$ cat config.mk
export PLATFORM = asap7
export DESIGN_NAME = mem_ctrl
export DESIGN_NICKNAME = d
export VERILOG_FILES = /design/src/rtl/cpu_pkg.sv /design/src/rtl/mem_ctrl.sv
export SDC_FILE = /design/constraint.sdc
export NUM_CORES = 1
export LEC_CHECK = 0
export BUFFER_PORTS_ARGS = -buffer_cell BUFx2_ASAP7_75t_R
export CAP_MARGIN = 10
export CORE_UTILIZATION = 50
export CORNER = WC
export CTS_BUF_LIST = BUFx4_ASAP7_75t_R
export DETAILED_ROUTE_END_ITERATION = 10
export GPL_TIMING_DRIVEN = 0
export HOLD_SLACK_MARGIN = 3.0
export PLACE_DENSITY = 0.85
export SLEW_MARGIN = 20
export SYNTH_ARGS = -nofsm -noshare
export SYNTH_HDL_FRONTEND = slang
export SYNTH_SLANG_ARGS = --single-unit
$ cat constraint.sdc
# times in ps, capacitances in fF
create_clock -name clk_in -period 630 [get_ports clk_in]
set_input_delay 31.5 -clock clk_in [delete_from_list [all_inputs] [get_ports clk_in]]
set_output_delay 31.5 -clock clk_in [all_outputs]
set_load 0.5 [all_outputs]
$ cat src/rtl/cpu_pkg.sv
// Shared definitions for the CPU memory controller.
//   mc_state_e  : controller FSM encoding (MC_IDLE / MC_READ / MC_WRITE)
//   SZ_*        : load/store size codes as seen on ls_size
//   size_bytes  : size code -> byte count (1/2/4)
//   is_io_addr  : I/O region decode, addr[aw:aw-1] == 2'b11
package cpu_pkg;

  typedef enum logic [1:0] {
    MC_IDLE  = 2'd0,
    MC_READ  = 2'd1,
    MC_WRITE = 2'd2
  } mc_state_e;

  localparam logic [1:0] SZ_B = 2'd0;
  localparam logic [1:0] SZ_H = 2'd1;
  localparam logic [1:0] SZ_W = 2'd2;

  // Undefined size code 3 is treated as a word access.
  function automatic logic [2:0] size_bytes(input logic [1:0] sz);
    case (sz)
      SZ_B:    return 3'd1;
      SZ_H:    return 3'd2;
      default: return 3'd4;
    endcase
  endfunction

  function automatic logic is_io_addr(input logic [31:0] addr, input int aw);
    logic [31:0] sh;
    sh = addr >> (aw - 1);
    return (sh[1:0] == 2'b11);
  endfunction

endpackage

$ cat src/rtl/mem_ctrl.sv
// Byte-serial memory controller. Arbitrates word-level requests from the
// instruction fetch unit (if_*) and the load/store buffer (ls_*) onto the
// 8-bit system memory bus, serialising 1/2/4-byte accesses little-endian.
//
// Ports:
//   clk_in, rst_n_in      clock, async active-low reset
//   rdy_in                bus granted; low freezes the controller
//   io_buffer_full        hci output FIFO full (stalls I/O writes)
//   mem_din/mem_dout      read byte (one cycle after address) / write byte
//   mem_a, mem_wr         byte address, write strobe
//   if_req/if_addr/if_clear -> if_done/if_data       4-byte fetch port
//   ls_req/ls_wr/ls_size/ls_addr/ls_wdata -> ls_done/ls_rdata  load/store port
//   busy                  controller not idle
//
// state    | meaning
// ---------+--------------------------------------------------------------
// MC_IDLE  | bus idle; accepts ls_req first, then if_req (unless if_clear)
// MC_READ  | issuing addresses (iss) and collecting bytes (rcv); done at rcv==n
// MC_WRITE | one byte per cycle at base+iss; done once iss==n
module mem_ctrl
  import cpu_pkg::*;
#(
  parameter int RAM_ADDR_WIDTH = 17
) (
  input  logic        clk_in,
  input  logic        rst_n_in,
  input  logic        rdy_in,
  input  logic        io_buffer_full,
  input  logic [7:0]  mem_din,
  output logic [7:0]  mem_dout,
  output logic [31:0] mem_a,
  output logic        mem_wr,
  input  logic        if_req,
  input  logic [31:0] if_addr,
  input  logic        if_clear,
  output logic        if_done,
  output logic [31:0] if_data,
  input  logic        ls_req,
  input  logic        ls_wr,
  input  logic [1:0]  ls_size,
  input  logic [31:0] ls_addr,
  input  logic [31:0] ls_wdata,
  output logic        ls_done,
  output logic [31:0] ls_rdata,
  output logic        busy
);

  mc_state_e   state_q, state_d;
  logic [31:0] base_q, base_d;
  logic [31:0] wdata_q, wdata_d;
  logic [2:0]  n_q, n_d;
  logic        own_ls_q, own_ls_d;
  logic        io_q, io_d;
  logic [2:0]  iss_q, iss_d;
  logic [2:0]  rcv_q, rcv_d;
  logic        pend_q, pend_d;    // a read byte was issued last cycle
  logic [31:0] buf_q, buf_d;      // byte assembler, cleared at accept
  logic [31:0] if_data_q, if_data_d;
  logic [31:0] ls_rdata_q, ls_rdata_d;
  logic        rd_done;

  always_ff @(posedge clk_in or negedge rst_n_in) begin
    if (!rst_n_in) begin
      state_q    <= MC_IDLE;
      base_q     <= '0;
      wdata_q    <= '0;
      n_q        <= '0;
      own_ls_q   <= 1'b0;
      io_q       <= 1'b0;
      iss_q      <= '0;
      rcv_q      <= '0;
      pend_q     <= 1'b0;
      buf_q      <= '0;
      if_data_q  <= '0;
      ls_rdata_q <= '0;
    end else begin
      state_q    <= state_d;
      base_q     <= base_d;
      wdata_q    <= wdata_d;
      n_q        <= n_d;
      own_ls_q   <= own_ls_d;
      io_q       <= io_d;
      iss_q      <= iss_d;
      rcv_q      <= rcv_d;
      pend_q     <= pend_d;
      buf_q      <= buf_d;
      if_data_q  <= if_data_d;
      ls_rdata_q <= ls_rdata_d;
    end
  end

  always_comb begin
    state_d    = state_q;
    base_d     = base_q;
    wdata_d    = wdata_q;
    n_d        = n_q;
    own_ls_d   = own_ls_q;
    io_d       = io_q;
    iss_d      = iss_q;
    rcv_d      = rcv_q;
    pend_d     = pend_q;
    buf_d      = buf_q;
    if_data_d  = if_data_q;
    ls_rdata_d = ls_rdata_q;
    mem_a      = '0;
    mem_wr     = 1'b0;
    mem_dout   = '0;
    if_done    = 1'b0;
    ls_done    = 1'b0;
    rd_done    = 1'b0;

    unique case (state_q)
      MC_IDLE: begin
        if (rdy_in) begin
          if (ls_req) begin
            base_d   = ls_addr;
            wdata_d  = ls_wdata;
            n_d      = size_bytes(ls_size);
            own_ls_d = 1'b1;
            io_d     = is_io_addr(ls_addr, RAM_ADDR_WIDTH);
            iss_d    = '0;
            rcv_d    = '0;
            pend_d   = 1'b0;
            buf_d    = '0;
            state_d  = ls_wr ? MC_WRITE : MC_READ;
          end else if (if_req && !if_clear) begin
            base_d   = if_addr;
            n_d      = 3'd4;
            own_ls_d = 1'b0;
            io_d     = is_io_addr(if_addr, RAM_ADDR_WIDTH);
            iss_d    = '0;
            rcv_d    = '0;
            pend_d   = 1'b0;
            buf_d    = '0;
            state_d  = MC_READ;
          end
        end
      end

      MC_READ: begin
        if (!own_ls_q && if_clear) begin
          // Aborted fetch: any byte still in flight is simply never captured.
          pend_d  = 1'b0;
          state_d = MC_IDLE;
        end else if (!rdy_in) begin
          // Bus lost: drop the in-flight byte and replay from the first
          // byte not yet received.
          iss_d  = rcv_q;
          pend_d = 1'b0;
        end else begin
          pend_d = 1'b0;
          if (pend_q) begin
            case (rcv_q[1:0])
              2'd0:    buf_d[7:0]   = mem_din;
              2'd1:    buf_d[15:8]  = mem_din;
              2'd2:    buf_d[23:16] = mem_din;
              default: buf_d[31:24] = mem_din;
            endcase
            rcv_d = rcv_q + 3'd1;
          end
          if (iss_q < n_q) begin
            mem_a  = base_q + {29'b0, iss_q};
            iss_d  = iss_q + 3'd1;
            pend_d = 1'b1;
          end
          if (rcv_q == n_q) begin
            rd_done = 1'b1;
            state_d = MC_IDLE;
            if (own_ls_q) begin
              ls_done    = 1'b1;
              ls_rdata_d = buf_q;
            end else begin
              if_done   = 1'b1;
              if_data_d = buf_q;
            end
          end
        end
      end

      MC_WRITE: begin
        if (rdy_in) begin
          if (iss_q < n_q) begin
            if (!(io_q && io_buffer_full)) begin
              mem_wr   = 1'b1;
              mem_a    = base_q + {29'b0, iss_q};
              mem_dout = wdata_q[{iss_q[1:0], 3'b000} +: 8];
              iss_d    = iss_q + 3'd1;
            end
          end else begin
            ls_done = 1'b1;
            state_d = MC_IDLE;
          end
        end
      end

      default: state_d = MC_IDLE;
    endcase
  end

  // Read data is shown straight from the assembler in the done cycle and
  // from the per-owner hold register afterwards.
  assign if_data  = if_done ? buf_q : if_data_q;
  assign ls_rdata = (rd_done && own_ls_q) ? buf_q : ls_rdata_q;
  assign busy     = (state_q != MC_IDLE);

endmodule

Yosys cells after proc, flatten, opt, wreduce, memory -nomap -nowiden

Index checks and enable logic that the tools add are counted.

Shift-type cells: 1
Reduce and logical (&&, ||, !) cells: 26
Equal/unequal tests: 24
Add/sub/neg operators: 3
$lt $le $gt $ge: 1
Bitwise gates (word level): 2
Muxes and demuxes: 83

Operator list:

| kind                                                 | count |
|---|---|
| 2-to-1 mux 32 bit                                    | 16 |
| one-hot mux 32 bit (2 select lines)                  | 2 |
| 2-to-1 mux 8 bit                                     | 8 |
| 2-to-1 mux 3 bit                                     | 14 |
| adder 32 x 3 -> 32 bit                               | 1 |
| variable part select 32 x 6 -> 8 bit                 | 1 |
| 2-to-1 mux 1 bit                                     | 28 |
| AND reduction 7 bit                                  | 4 |
| 2-to-1 mux 2 bit                                     | 9 |
| != test 2 bit (second input constant)                | 9 |
| != test 3 bit (second input constant)                | 4 |
| one-hot mux 3 bit (2 select lines)                   | 2 |
| AND reduction 6 bit                                  | 2 |
| AND reduction 5 bit                                  | 2 |
| one-hot mux 3 bit (3 select lines)                   | 1 |
| AND reduction 3 bit                                  | 3 |
| equality test 2 bit (second input constant)          | 4 |
| AND reduction 8 bit                                  | 1 |
| adder 3 x 1 -> 3 bit (second input constant)         | 2 |
| equality test 2 x 1 -> 1 bit (second input constant) | 3 |
| zero test 2 bit                                      | 3 |
| != test 2 x 1 -> 1 bit (second input constant)       | 3 |
| one-hot mux 2 bit (3 select lines)                   | 1 |
| nonzero test 2 bit                                   | 3 |
| other kinds (8)                                      | 14 |

Input port bits: 114
Logic and storage cells: 155
Output and inout bits: 108
Register bits: 174

Logic depth before layout (Yosys ltp)

Gate-level depths: netlist of the first run.

Word-level depth: 7
Depth in mapped cells: 11
Depth with buffers taken out: 8

Worst setup path before layout of the first run

No wires, ideal clock.

Path type: register -> output
From: register iss_q[0]
To: output mem_a[26]
Arrival: 553.6 ps
Buffers on the path: 1
Required time: 598.5 ps
Setup slack: 44.9 ps
Stages on the path, launching flop included: 10
Cell sequence: DFFASRHQNx1 > BUFx2 > NOR2x1 > FAx1 > MAJx2 > OR2x2 > OR4x1 > OR5x1 > XOR2x2 > AND2x2

Word-level cells in the longest chain between the ends: 5
Elaborated cells on any way between the ends: 9
Classes of those cells: add/sub: 1; order compare: 1; mux: 7

RTL lines:

| item                                                                | RTL line                         | text |
|---|---|---|
| start, declared                                                     | mem_ctrl.sv:54                   | `logic [2:0] iss_q, iss_d;` |
| start signal, assigned                                              | mem_ctrl.sv:83                   | `iss_q <= iss_d;` |
| adder 32 x 3 -> 32 bit / < comparator 3 bit (equally long branches) | -                                |  |
| 2-to-1 mux 32 bit (on tied branches)                                | mem_ctrl.sv:183, mem_ctrl.sv:161 |  |
| 2-to-1 mux 32 bit (on tied branches)                                | mem_ctrl.sv:182, mem_ctrl.sv:145 |  |
| 2-to-1 mux 32 bit (on tied branches)                                | mem_ctrl.sv:181, mem_ctrl.sv:141 |  |
| one-hot mux 32 bit (2 select lines) *                               | mem_ctrl.sv:112                  | `unique case (state_q)` |
| end, declared                                                       | mem_ctrl.sv:31                   | `output logic [31:0] mem_a,` |

Mark *: on every way between the ends. The rest lies on a longest branch, timed or not.

Worst setup path after layout of the first run

From: register base_q[4]
To: output mem_a[31]

Word-level cells in the longest chain between the ends: 5
Elaborated cells on any way between the ends: 8
Classes of those cells: add/sub: 1; mux: 7

RTL lines:

| item                                  | RTL line                         | text |
|---|---|---|
| start, declared                       | mem_ctrl.sv:49                   | `logic [31:0] base_q, base_d;` |
| start signal, assigned                | mem_ctrl.sv:78                   | `base_q <= base_d;` |
| adder 32 x 3 -> 32 bit *              | mem_ctrl.sv:162, mem_ctrl.sv:185 |  |
| 2-to-1 mux 32 bit (on tied branches)  | mem_ctrl.sv:183, mem_ctrl.sv:161 |  |
| 2-to-1 mux 32 bit (on tied branches)  | mem_ctrl.sv:182, mem_ctrl.sv:145 |  |
| 2-to-1 mux 32 bit (on tied branches)  | mem_ctrl.sv:181, mem_ctrl.sv:141 |  |
| one-hot mux 32 bit (2 select lines) * | mem_ctrl.sv:112                  |  |

Marks and branches as above.

==> reports/metrics.csv, run 1 <==
stage,metric,value,unit
cells_and_area,most frequent cells in the layout,"BUFx2, DFFASRHQNx1, TIEHIx1",
setup_path,WP data required,599,ps
pwr,switching part of the total,0.359,
global_route,total track usage,0.136,
routing,DR DRC count,0,
cells_and_area,share of layout cells above drive strength 1,0.536,
cells_and_area,diode count,0,
pwr,P_int,867,uW
cells_and_area,final instance area,204,um2
cells_and_area,"non-filler cells, final",1843,
pwr,Tot Pwr,1.36,mW
routing,drt wl/cell,2.17,um
cts,CTS Buffer Depth,2,
timing,Rel. slew slack,0.530,
pwr,Clk pwr share,0.114,
cts,"Clk pin slew, worst setup/hold paths",51,ps
routing,vias per cell,6.78,
floorplan,Rows,60,
cts,clk root buf,BUFx4,
routing,vias,12492,
logic_synthesis,sequential element share of the synthesized area,0.495,
placed_design,DP Area,162,um2
cts,Clock Latency Late Sink,120,ps
logic_synthesis,"Cell Area, Synth",133,um2
cts,TritonCTS Buffers,17,
cts,Clock Sinks,174,
job,max-cap violations,0,
pwr,LEAKAGE,2580,nW
pwr,Comb power frac,0.510,
outcome,outcome,"complete, but fails checks",
timing,final setup violation count,95,
logic_synthesis,Synth cell types,34,
pwr,maximum VDD drop,3890,uV
setup_path,Worst R2R Setup Slack,64,ps
timing,setup slack after layout,-80.6,ps
outcome,failing checks,setup timing,
routing,M4 wire len,521,um
placed_design,Inst Count DP,1421,
pwr,P_sw,488,uW
setup_path,kind of critical path,reg -> out,
global_route,vias in the first global route,11709,
pwr,register share of total power,0.375,
floorplan,initial core utilization,0.506,
cts,H-tree levels,4,
logic_synthesis,synth warn,1,
timing,Hold Fails Final Rpt,0,
cells_and_area,P&R area growth vs syn,53.3,%
routing,WL M3,2180,um
routing,drt total wl,4010,um
logic_synthesis,Yosys top cell by area,DFFASRHQNx1,
floorplan,Core Box Area,263,um2
setup_path,Crit. End Element,output port,
cells_and_area,"most common cell after layout, fill and taps aside",BUFx2,
setup_path,"Arr. time, crit path",679,ps
global_route,largest net degree at the start of global routing,63,
placed_design,detailed placement HPWL,2300,um
timing,RSZ-0062 raised after global routing,yes,
setup_path,CP max FO,4,
placed_design,port bufs,220,
logic_synthesis,share of the synthesized area in the top cell type,0.495,
routing,drt pass-1 iters,4,
routing,Final ANT Viol Nets,0,
floorplan,Top Ports,222,
placed_design,gpl congestion,0.552,
cells_and_area,nets,1826,
global_route,"Remaining Overflow, GRT",0,
min_path,Hold Path Class,in -> reg,
routing,Initial DRC Count,321,
logic_synthesis,Cells after Synth,905,
timing,Max Freq,1.41,GHz
floorplan,Die Width,18.3,um
floorplan,die area,336,um2
placed_design,Place WS,-19.8,ps
setup_path,Critical Path Start Type,flip-flop,
timing,Final Cycle Share,1.13,
timing,Least-Margin Pin Slew,150,ps
floorplan,die height,18.3,um
cts,CTS tree,done,
logic_synthesis,Synth area leaders,"DFFASRHQNx1, AOI21x1, AND2x2",
timing,fin. max-slew vios,0,
timing,crit path time final,711,ps
routing,DRT M2 WL,1130,um
global_route,first-pass GRT wire length,5960,um
logic_synthesis,Synth Register Bits,174,
pwr,Power Density,6640,mW/mm2
logic_synthesis,mean post-synth cell area,0.147,um2
timing,final setup skew,9.69,ps
[state kept, by name, summed over array words and instances (netlist names)]
signal / cells
iss_q: 3
rcv_q: 3
n_q: 3
wdata_q: 32
base_q: 32
state_q: 2
if_data_q: 32
own_ls_q: 1
ls_rdata_q: 32
buf_q: 32
io_q: 1
pend_q: 1
[layout make-up]
type | instances | area (um2)
inverters | 101 | 4.58
plain buffers | 78 | 7.79
multi-input cells | 545 | 60.3
flip-flops and latches | 174 | 66.0
fillers | 953 | 59.1
clock inverters | 14 | 2.14
tie cells | 174 | 7.61
well taps | 120 | 3.50
repair buffers | 620 | 50.6
clock buffers | 17 | 1.74
[critical path, stage by stage, from the launching register on]
cell and delay [ps]:
DFFASRHQNx1 132, OR3x1 76, OR4x2 76, OR4x1 73, BUFx6f 36, OR4x1 62, XOR2x2 55, AND2x4 29
BUFx6f 22
[layer usage]
layer	global-route usage	vias up
M7	0	-
M6	0	0
M5	0.0411	4
M4	0.0425	175
M3	0.305	1179
M2	0.276	6677
M1	-	4457
[path summary, 6_finish.rpt]
check | depth (start not counted) | to | from
hold / removal | 6 | base_q[20]$_DFFE_PN0P_ | if_addr[20]
setup / recovery | 8 | mem_a[31] | base_q[4]$_DFFE_PN0P_
min in group asynchronous | 6 | ls_rdata_q[23]$_DFFE_PN0P_ | rst_n_in
hold reg to reg | 1 | ls_rdata_q[24]$_DFFE_PN0P_ | ls_rdata_q[24]$_DFFE_PN0P_
max in group asynchronous | 8 | wdata_q[25]$_DFFE_PN0P_ | rst_n_in
setup reg to reg | 13 | if_data_q[27]$_DFFE_PN0P_ | rcv_q[1]$_DFFE_PN0P_
[cell families (layout without fill, tap and decap cells)]
family                   Yosys count  count (layout)  synth area share
AO/OA/AOI/OAI                    269             269             0.228
AND/OR/NAND/NOR                  256             256             0.171
buffers and inverters            185             830            0.0807
flip-flops                       174             174             0.495
XOR/XNOR                          18              18            0.0218
adder cells (fa/ha/maj)            2               2           0.00252
other                              1             174          0.000328
[synthesized netlist by cell type]
cell type,count
DFFASRHQNx1,174
INVx1,100
AOI21x1,99
AND2x2,86
BUFx2,79
NAND2x1,64
OA211x2,58
AO21x1,43
NOR2x1,40
AO32x1,27
OR3x1,21
AND3x1,20
XOR2x2,15
OA21x2,13
OAI21x1,13
AO22x1,9
OR4x1,9
OR2x2,7
OR5x1,6
BUFx3,3
AND5x1,2
AOI22x1,2
BUFx6f,2
OA22x2,2
XNOR2x2,2
AND2x4,1
FAx1,1
INVx2,1
MAJx2,1
OA221x2,1
OA222x2,1
OAI22x1,1
TIEHIx1,1
XNOR2x1,1
[power groups by stage]
| stage | logic, mW | registers, mW | clock network (mW) |
|---|---|---|---|
| after floorplan | 0.340 | 0.495 | 0 |
| after global placement | 0.460 | 0.509 | 0 |
| after detailed placement | 0.469 | 0.510 | 0 |
| after CTS | 0.631 | 0.502 | 0.154 |
| after global routing | 0.719 | 0.515 | 0.163 |
| final | 0.692 | 0.509 | 0.155 |
[what timing repair did]
item | CTS | global route
hold endpoints to repair | 231 | 23
pin swaps | 36 | 25
resized for setup | 241 | 51
setup buffers | 81 | 46
cloned | 9 | 2
hold buffers | 255 | 7
endpoints found under the setup margin | 85 | 105
[through the flow]
step,utilization,hold WS [ps],TNS (ps)
after detailed placement,0.614,32.1,-19.8
final,0.776,9.30,-2402
after global routing,0.776,2.98,-4275
after floorplan,-,3.25,0
after CTS,0.756,3.36,-1588
after global placement,0.609,67.6,-18.4
Power figures use the tool's default switching activity.
==> run 2, diff against run 1 <==
Settings changed: REMOVE_ABC_BUFFERS from default to 1.
Clock period 630 ps to 817 ps, I/O delays scaled along.
==> run 2 against run 1 <==
  * The flow now finishes without violations
  * Worst hold slack got worse by 1.3 ps
  * First-iteration DRC count decreased by 3.1%
  * Sequential power decreased by 23%
  * Total power decreased by 33%
  * Final cell count decreased by 11%
  * Global-route usage decreased by 2.2 points
  * Clock-buffer cell count increased by 2
  * Via count decreased by 12%
  * Routed wire length decreased by 19%
  * Sequential share of layout area increased by 4.2 points
==> reports/metrics.csv, run 2 (synthesis gave the netlist of run 1 again) <==
stage,metric,value,unit
setup_path,critical path's top delay family,simple AND/OR/NAND/NOR gates,
setup_path,Crit. End Element,output port,
min_path,hold path endpoint,io_q$_DFFE_PN0P_,
placed_design,detailed placement HPWL,2190,um
pwr,LEAKAGE,1920,nW
outcome,outcome,finished clean,
timing,crit path time final,791,ps
cts,clk root buf,BUFx4,
timing,final setup violation count,0,
setup_path,crit-path cells,BUFx4f -> BUFx4f -> INVx1 -> FAx1 -> MAJx2 -> OR2x2 -> OR4x1 -> OR5x1 -> XOR2x2 -> AND2x2 -> BUFx2,
routing,M4 wire len,419,um
cts,H-tree levels,4,
cells_and_area,share of layout cells above drive strength 1,0.473,
routing,WL M3,1680,um
setup_path,crit-path most repeated cell,BUFx4f,
floorplan,die area,336,um2
pwr,Power Density,5050,mW/mm2
routing,Final ANT Viol Nets,0,
setup_path,FF-to-FF Start,rcv_q[1]$_DFFE_PN0P_,
timing,Hold Fails Final Rpt,0,
timing,Least-Margin Pin Slew,223,ps
placed_design,Inst Count DP,1368,
floorplan,Rows,60,
routing,drt wl/cell,1.98,um
cells_and_area,# fillers,1202,
floorplan,Core Box Area,263,um2
global_route,total track usage,0.114,
cells_and_area,most frequent cells in the layout,"BUFx2, DFFASRHQNx1, TIEHIx1",
min_path,Hold Path Class,in -> reg,
routing,DRT M2 WL,1050,um
setup_path,kind of critical path,reg -> out,
cts,"Clk pin slew, worst setup/hold paths",39,ps
routing,vias per cell,6.68,
floorplan,die height,18.3,um
setup_path,WP data required,776,ps
job,max-cap violations,0,
min_path,hold path startpoint,if_addr[16],
routing,Initial DRC Count,311,
cells_and_area,"non-filler cells, final",1648,
global_route,first-pass GRT wire length,5070,um
setup_path,CP max FO,9,
cts,CTS Buffer Depth,2,
cells_and_area,"most common cell after layout, fill and taps aside",BUFx2,
global_route,vias in the first global route,10343,
setup_path,Buf/Inv on CP,4,
timing,fin. max-slew vios,0,
cts,Clock Sinks,174,
cts,post_cts resized,0,
timing,setup TNS,0,ps
setup_path,Worst R2R Setup Slack,182,ps
pwr,maximum VDD drop,2510,uV
routing,vias,11007,
global_route,largest net degree at the start of global routing,59,
setup_path,worst-case reg-to-reg path depth,9,
routing,drt total wl,3260,um
floorplan,initial core utilization,0.506,
placed_design,port bufs,221,
setup_path,CP max stage cell,DFFASRHQNx1,
timing,Rel. slew slack,0.304,
floorplan,Die Width,18.3,um
setup_path,Crit Reg-Reg Endpoint,if_data_q[17]$_DFFE_PN0P_,
routing,DR DRC count,0,
cells_and_area,diode count,0,
cts,TritonCTS Buffers,17,
global_route,"Remaining Overflow, GRT",0,
min_path,hold depth,5,
routing,drt pass-1 iters,4,
cells_and_area,nets,1630,
timing,Final Cycle Share,0.968,
placed_design,gpl congestion,0.541,
cells_and_area,P&R area growth vs syn,35.8,%
cts,CTS tree,done,
cts,Clock Latency Late Sink,115,ps
setup_path,"slowest stage delay, CP",107,ps
timing,Max Freq,1.26,GHz
routing,max layer used,M5,
setup_path,Critical Path Start Type,flip-flop,
setup_path,"Arr. time, crit path",750,ps
floorplan,Top Ports,222,
timing,final setup skew,9.15,ps
[run 2: cell count changes in the layout (fill, tap and decap cells not counted), sizes merged]
cell,previous run,this run
INV,112,113
BUF,715,521
CKINVDC,3,1
[run 2: worst reg2reg max path: stages, from the launching register on]
cell         delay, ps
DFFASRHQNx1        132
XNOR2x1             48
OA211x2             59
OA211x2             65
NAND2x1             24
OR3x1               55
BUFx4f              52
INVx2               67
AND2x2              69
AOI21x1             29
[run 2: final cells by class]
class | instances | area, um2 | area share
Multi-Input combinational cell | 545 | 56.4 | 0.312
Timing Repair Buffer | 502 | 39.7 | 0.219
Tie cell | 174 | 7.61 | 0.0421
Inverter | 101 | 4.43 | 0.0245
Tap cell | 120 | 3.50 | 0.0193
Clock buffer | 19 | 1.94 | 0.0107
Clock inverter | 13 | 1.34 | 0.00742
Sequential cell | 174 | 66.0 | 0.365
[run 2: per-stage QoR]
stage	utilization	hold WS (ps)	setup WS (ps)	total power, mW	area, um2
2_1_floorplan	-	12.6	-5.97	0.628	134
3_3_place_gp	0.585	76.9	-220	0.732	154
3_5_place_dp	0.606	54.3	95.9	0.747	159
4_1_cts	0.681	3.17	0.940	0.900	179
5_1_grt	0.687	4.56	-0.00966	0.945	181
6_report	0.687	7.95	26.2	0.913	181
[run 2: worst max-delay path by stage]
stage	start	endpoint	slack (ps)	cells past startpoint
final	iss_q[1]$_DFFE_PN0P_	mem_a[26]	26	11
after global routing	iss_q[1]$_DFFE_PN0P_	mem_a[26]	-0.01	11
after CTS	state_q[0]$_DFFE_PN0P_	if_data[17]	0.9	9
after detailed placement	iss_q[1]$_DFFE_PN0P_	mem_a[26]	96	11
after global placement	rcv_q[1]$_DFFE_PN0P_	if_data[30]	-220	9
after floorplan	rcv_q[1]$_DFFE_PN0P_	if_data_q[0]$_DFFE_PN0P_	-6	8
[run 2: layer usage]
layer	global-route usage	vias up
M3	0.242	854
M1	-	4066
M6	0	0
M2	0.245	5963
M5	0.0278	0
M7	0	-
M4	0.0448	124
[run 2: where the power goes]
group          switching (mW)  leakage (nW)  internal, mW
registers              0.0741           428         0.316
clock network          0.0716          49.5        0.0390
logic                   0.179          1450         0.230
[run 2: timing repair]
| item | CTS | global route |
|---|---|---|
| hold endpoints to repair | 231 | 9 |
| setup buffers | 1 | 13 |
| hold buffers | 225 | 9 |
| pin swaps | 0 | 1 |
| endpoints found under the setup margin | 2 | 35 |
==> run 3, diff against run 2 <==
Settings changed: CELL_PAD_IN_SITES_DETAIL_PLACEMENT from default to 0, CELL_PAD_IN_SITES_GLOBAL_PLACEMENT from default to 1, CORE_UTILIZATION 50 to 45, PLACE_DENSITY 0.85 to 0.93, RECOVER_POWER from default to 100.
Clock period 817 ps to 840 ps, I/O delays scaled along.
==> run 3 against run 2 <==
  * The run now ends with slew limit unresolved
  * Sequential cell count unchanged
  * Largest power group unchanged
  * Register-to-register slack worse by 5 ps
  * Sequential power fell by 3%
  * Clock power about the same
  * Total power fell by 2.6%
  * Critical path type unchanged
==> reports/metrics.csv, run 3 (synthesis gave the netlist of run 1 again) <==
stage,metric,value,unit
timing,Rel. slew slack,-0.122,
cts,CTS Buffer Depth,2,
floorplan,Die Width,19.2,um
global_route,first-pass GRT wire length,5090,um
routing,drt pass-1 iters,4,
floorplan,initial core utilization,0.456,
timing,Final Cycle Share,0.939,
routing,Final ANT Viol Nets,0,
placed_design,port bufs,221,
floorplan,Core Box Area,292,um2
cts,H-tree levels,4,
placed_design,gpl congestion,0.536,
timing,final setup violation count,0,
pwr,maximum VDD drop,1810,uV
cells_and_area,most frequent cells in the layout,"BUFx2, DFFASRHQNx1, TIEHIx1",
cts,Clock Latency Late Sink,117,ps
cells_and_area,nets,1649,
cts,Clock Sinks,174,
job,max-cap violations,0,
cells_and_area,P&R area growth vs syn,36.1,%
routing,vias,10889,
placed_design,detailed placement HPWL,2220,um
global_route,vias in the first global route,10381,
timing,RSZ-0062 raised after global routing,no,
cells_and_area,diode count,0,
cells_and_area,"most common cell after layout, fill and taps aside",BUFx2,
cts,TritonCTS Buffers,17,
pwr,Tot Pwr,889,uW
setup_path,kind of critical path,reg -> out,
timing,Least-Margin Pin Slew,359,ps
timing,final setup skew,9.33,ps
pwr,Power Density,4910,mW/mm2
global_route,"Remaining Overflow, GRT",0,
floorplan,Top Ports,222,
routing,drt total wl,3210,um
floorplan,die area,369,um2
cells_and_area,share of layout cells above drive strength 1,0.479,
global_route,largest net degree at the start of global routing,51,
pwr,LEAKAGE,1880,nW
placed_design,Place WS,148,ps
cts,"Clk pin slew, worst setup/hold paths",45,ps
setup_path,CP max FO,9,
timing,Max Freq,1.27,GHz
setup_path,Crit. End Element,output port,
cts,clk root buf,BUFx4,
routing,vias per cell,6.51,
cells_and_area,"non-filler cells, final",1672,
timing,worst hold slack,12.4,ps
timing,setup slack after layout,51.2,ps
outcome,failing checks,slew limit,
global_route,total track usage,0.107,
timing,fin. max-slew vios,99,
min_path,Hold Path Class,in -> reg,
routing,DR DRC count,0,
setup_path,Critical Path Start Type,flip-flop,
routing,Initial DRC Count,367,
timing,Hold Fails Final Rpt,0,
routing,drt wl/cell,1.92,um
floorplan,Rows,63,
cts,CTS tree,done,
cells_and_area,final core occ,0.620,
setup_path,"Arr. time, crit path",747,ps
placed_design,Inst Count DP,1374,
setup_path,WP data required,798,ps
floorplan,die height,19.2,um
outcome,outcome,"complete, but fails checks",
timing,crit path time final,789,ps
-- run 3: cell count changes in the layout (fill, tap and decap cells not counted), moves of 3 or more --
cell and change:
BUFx4f -3, BUFx3 -5, BUFx10 -3, BUFx2 +36
INVx6 +4, INVx3 +3, INVx5 -4, INVx2 -4
-- run 3: cell type report --
type                       count  area [um2]
clock buffer                  18        1.84
clock inverter                13        2.17
fill                        1460         111
inverter                     101        4.43
multi-input combinational    545        56.4
sequential                   174        66.0
tap                          126        3.67
tie                          174        7.61
timing repair buffer         521        39.1
-- run 3: power by group --
group          switching [mW]  leakage (nW)  internal (mW)
logic                   0.174          1400          0.224
clock network          0.0732          52.0         0.0383
registers              0.0704           428          0.308
total                   0.317          1880          0.570
-- run 3: per-stage QoR --
step | TNS, ps | area [um2]
after global routing | 0 | 181
after CTS | 0 | 182
after global placement | -11267 | 154
after floorplan | 0 | 134
after detailed placement | 0 | 160
final | 0 | 181
-- run 3: metal layers --
layer / GRT usage / wire length [um] / vias to the layer above
M7: 0 / 0 / -
M6: 0 / 0 / 0
M5: 0.0262 / 98 / 0
M4: 0.0454 / 404 / 113
M3: 0.227 / 1650 / 711
M2: 0.225 / 1050 / 5961
M1: - / - / 4104
-- run 3: path summary, 6_finish.rpt --
kind	startpoint	end	slack [ps]	depth (start not counted)
max	iss_q[1]$_DFFE_PN0P_	mem_a[26]	51	9
min	ls_size[1]	n_q[2]$_DFFE_PN0P_	12	5
min reg2reg	if_data_q[5]$_DFFE_PN0P_	if_data_q[5]$_DFFE_PN0P_	78	1
max in group asynchronous	rst_n_in	wdata_q[14]$_DFFE_PN0P_	465	6
max reg2reg	state_q[1]$_DFFE_PN0P_	wdata_q[26]$_DFFE_PN0P_	177	8
min in group asynchronous	rst_n_in	if_data_q[8]$_DFFE_PN0P_	17	5
-- run 3: timing repair --
item / in CTS / in global routing
hold endpoints to repair: 228 / 7
setup buffers: 0 / 12
hold buffers: 248 / 5
endpoints found under the setup margin: 0 / 35
gates resized for setup: 0 / 0
-- run 3: worst max-delay path, stage by stage (launching register included) --
cell and delay [ps]:
DFFASRHQNx1 146, INVx1 54, FAx1 56, MAJx2 57
OR2x2 49, OR4x1 76, OR5x1 81, XOR2x2 53
AND2x2 28, BUFx2 27
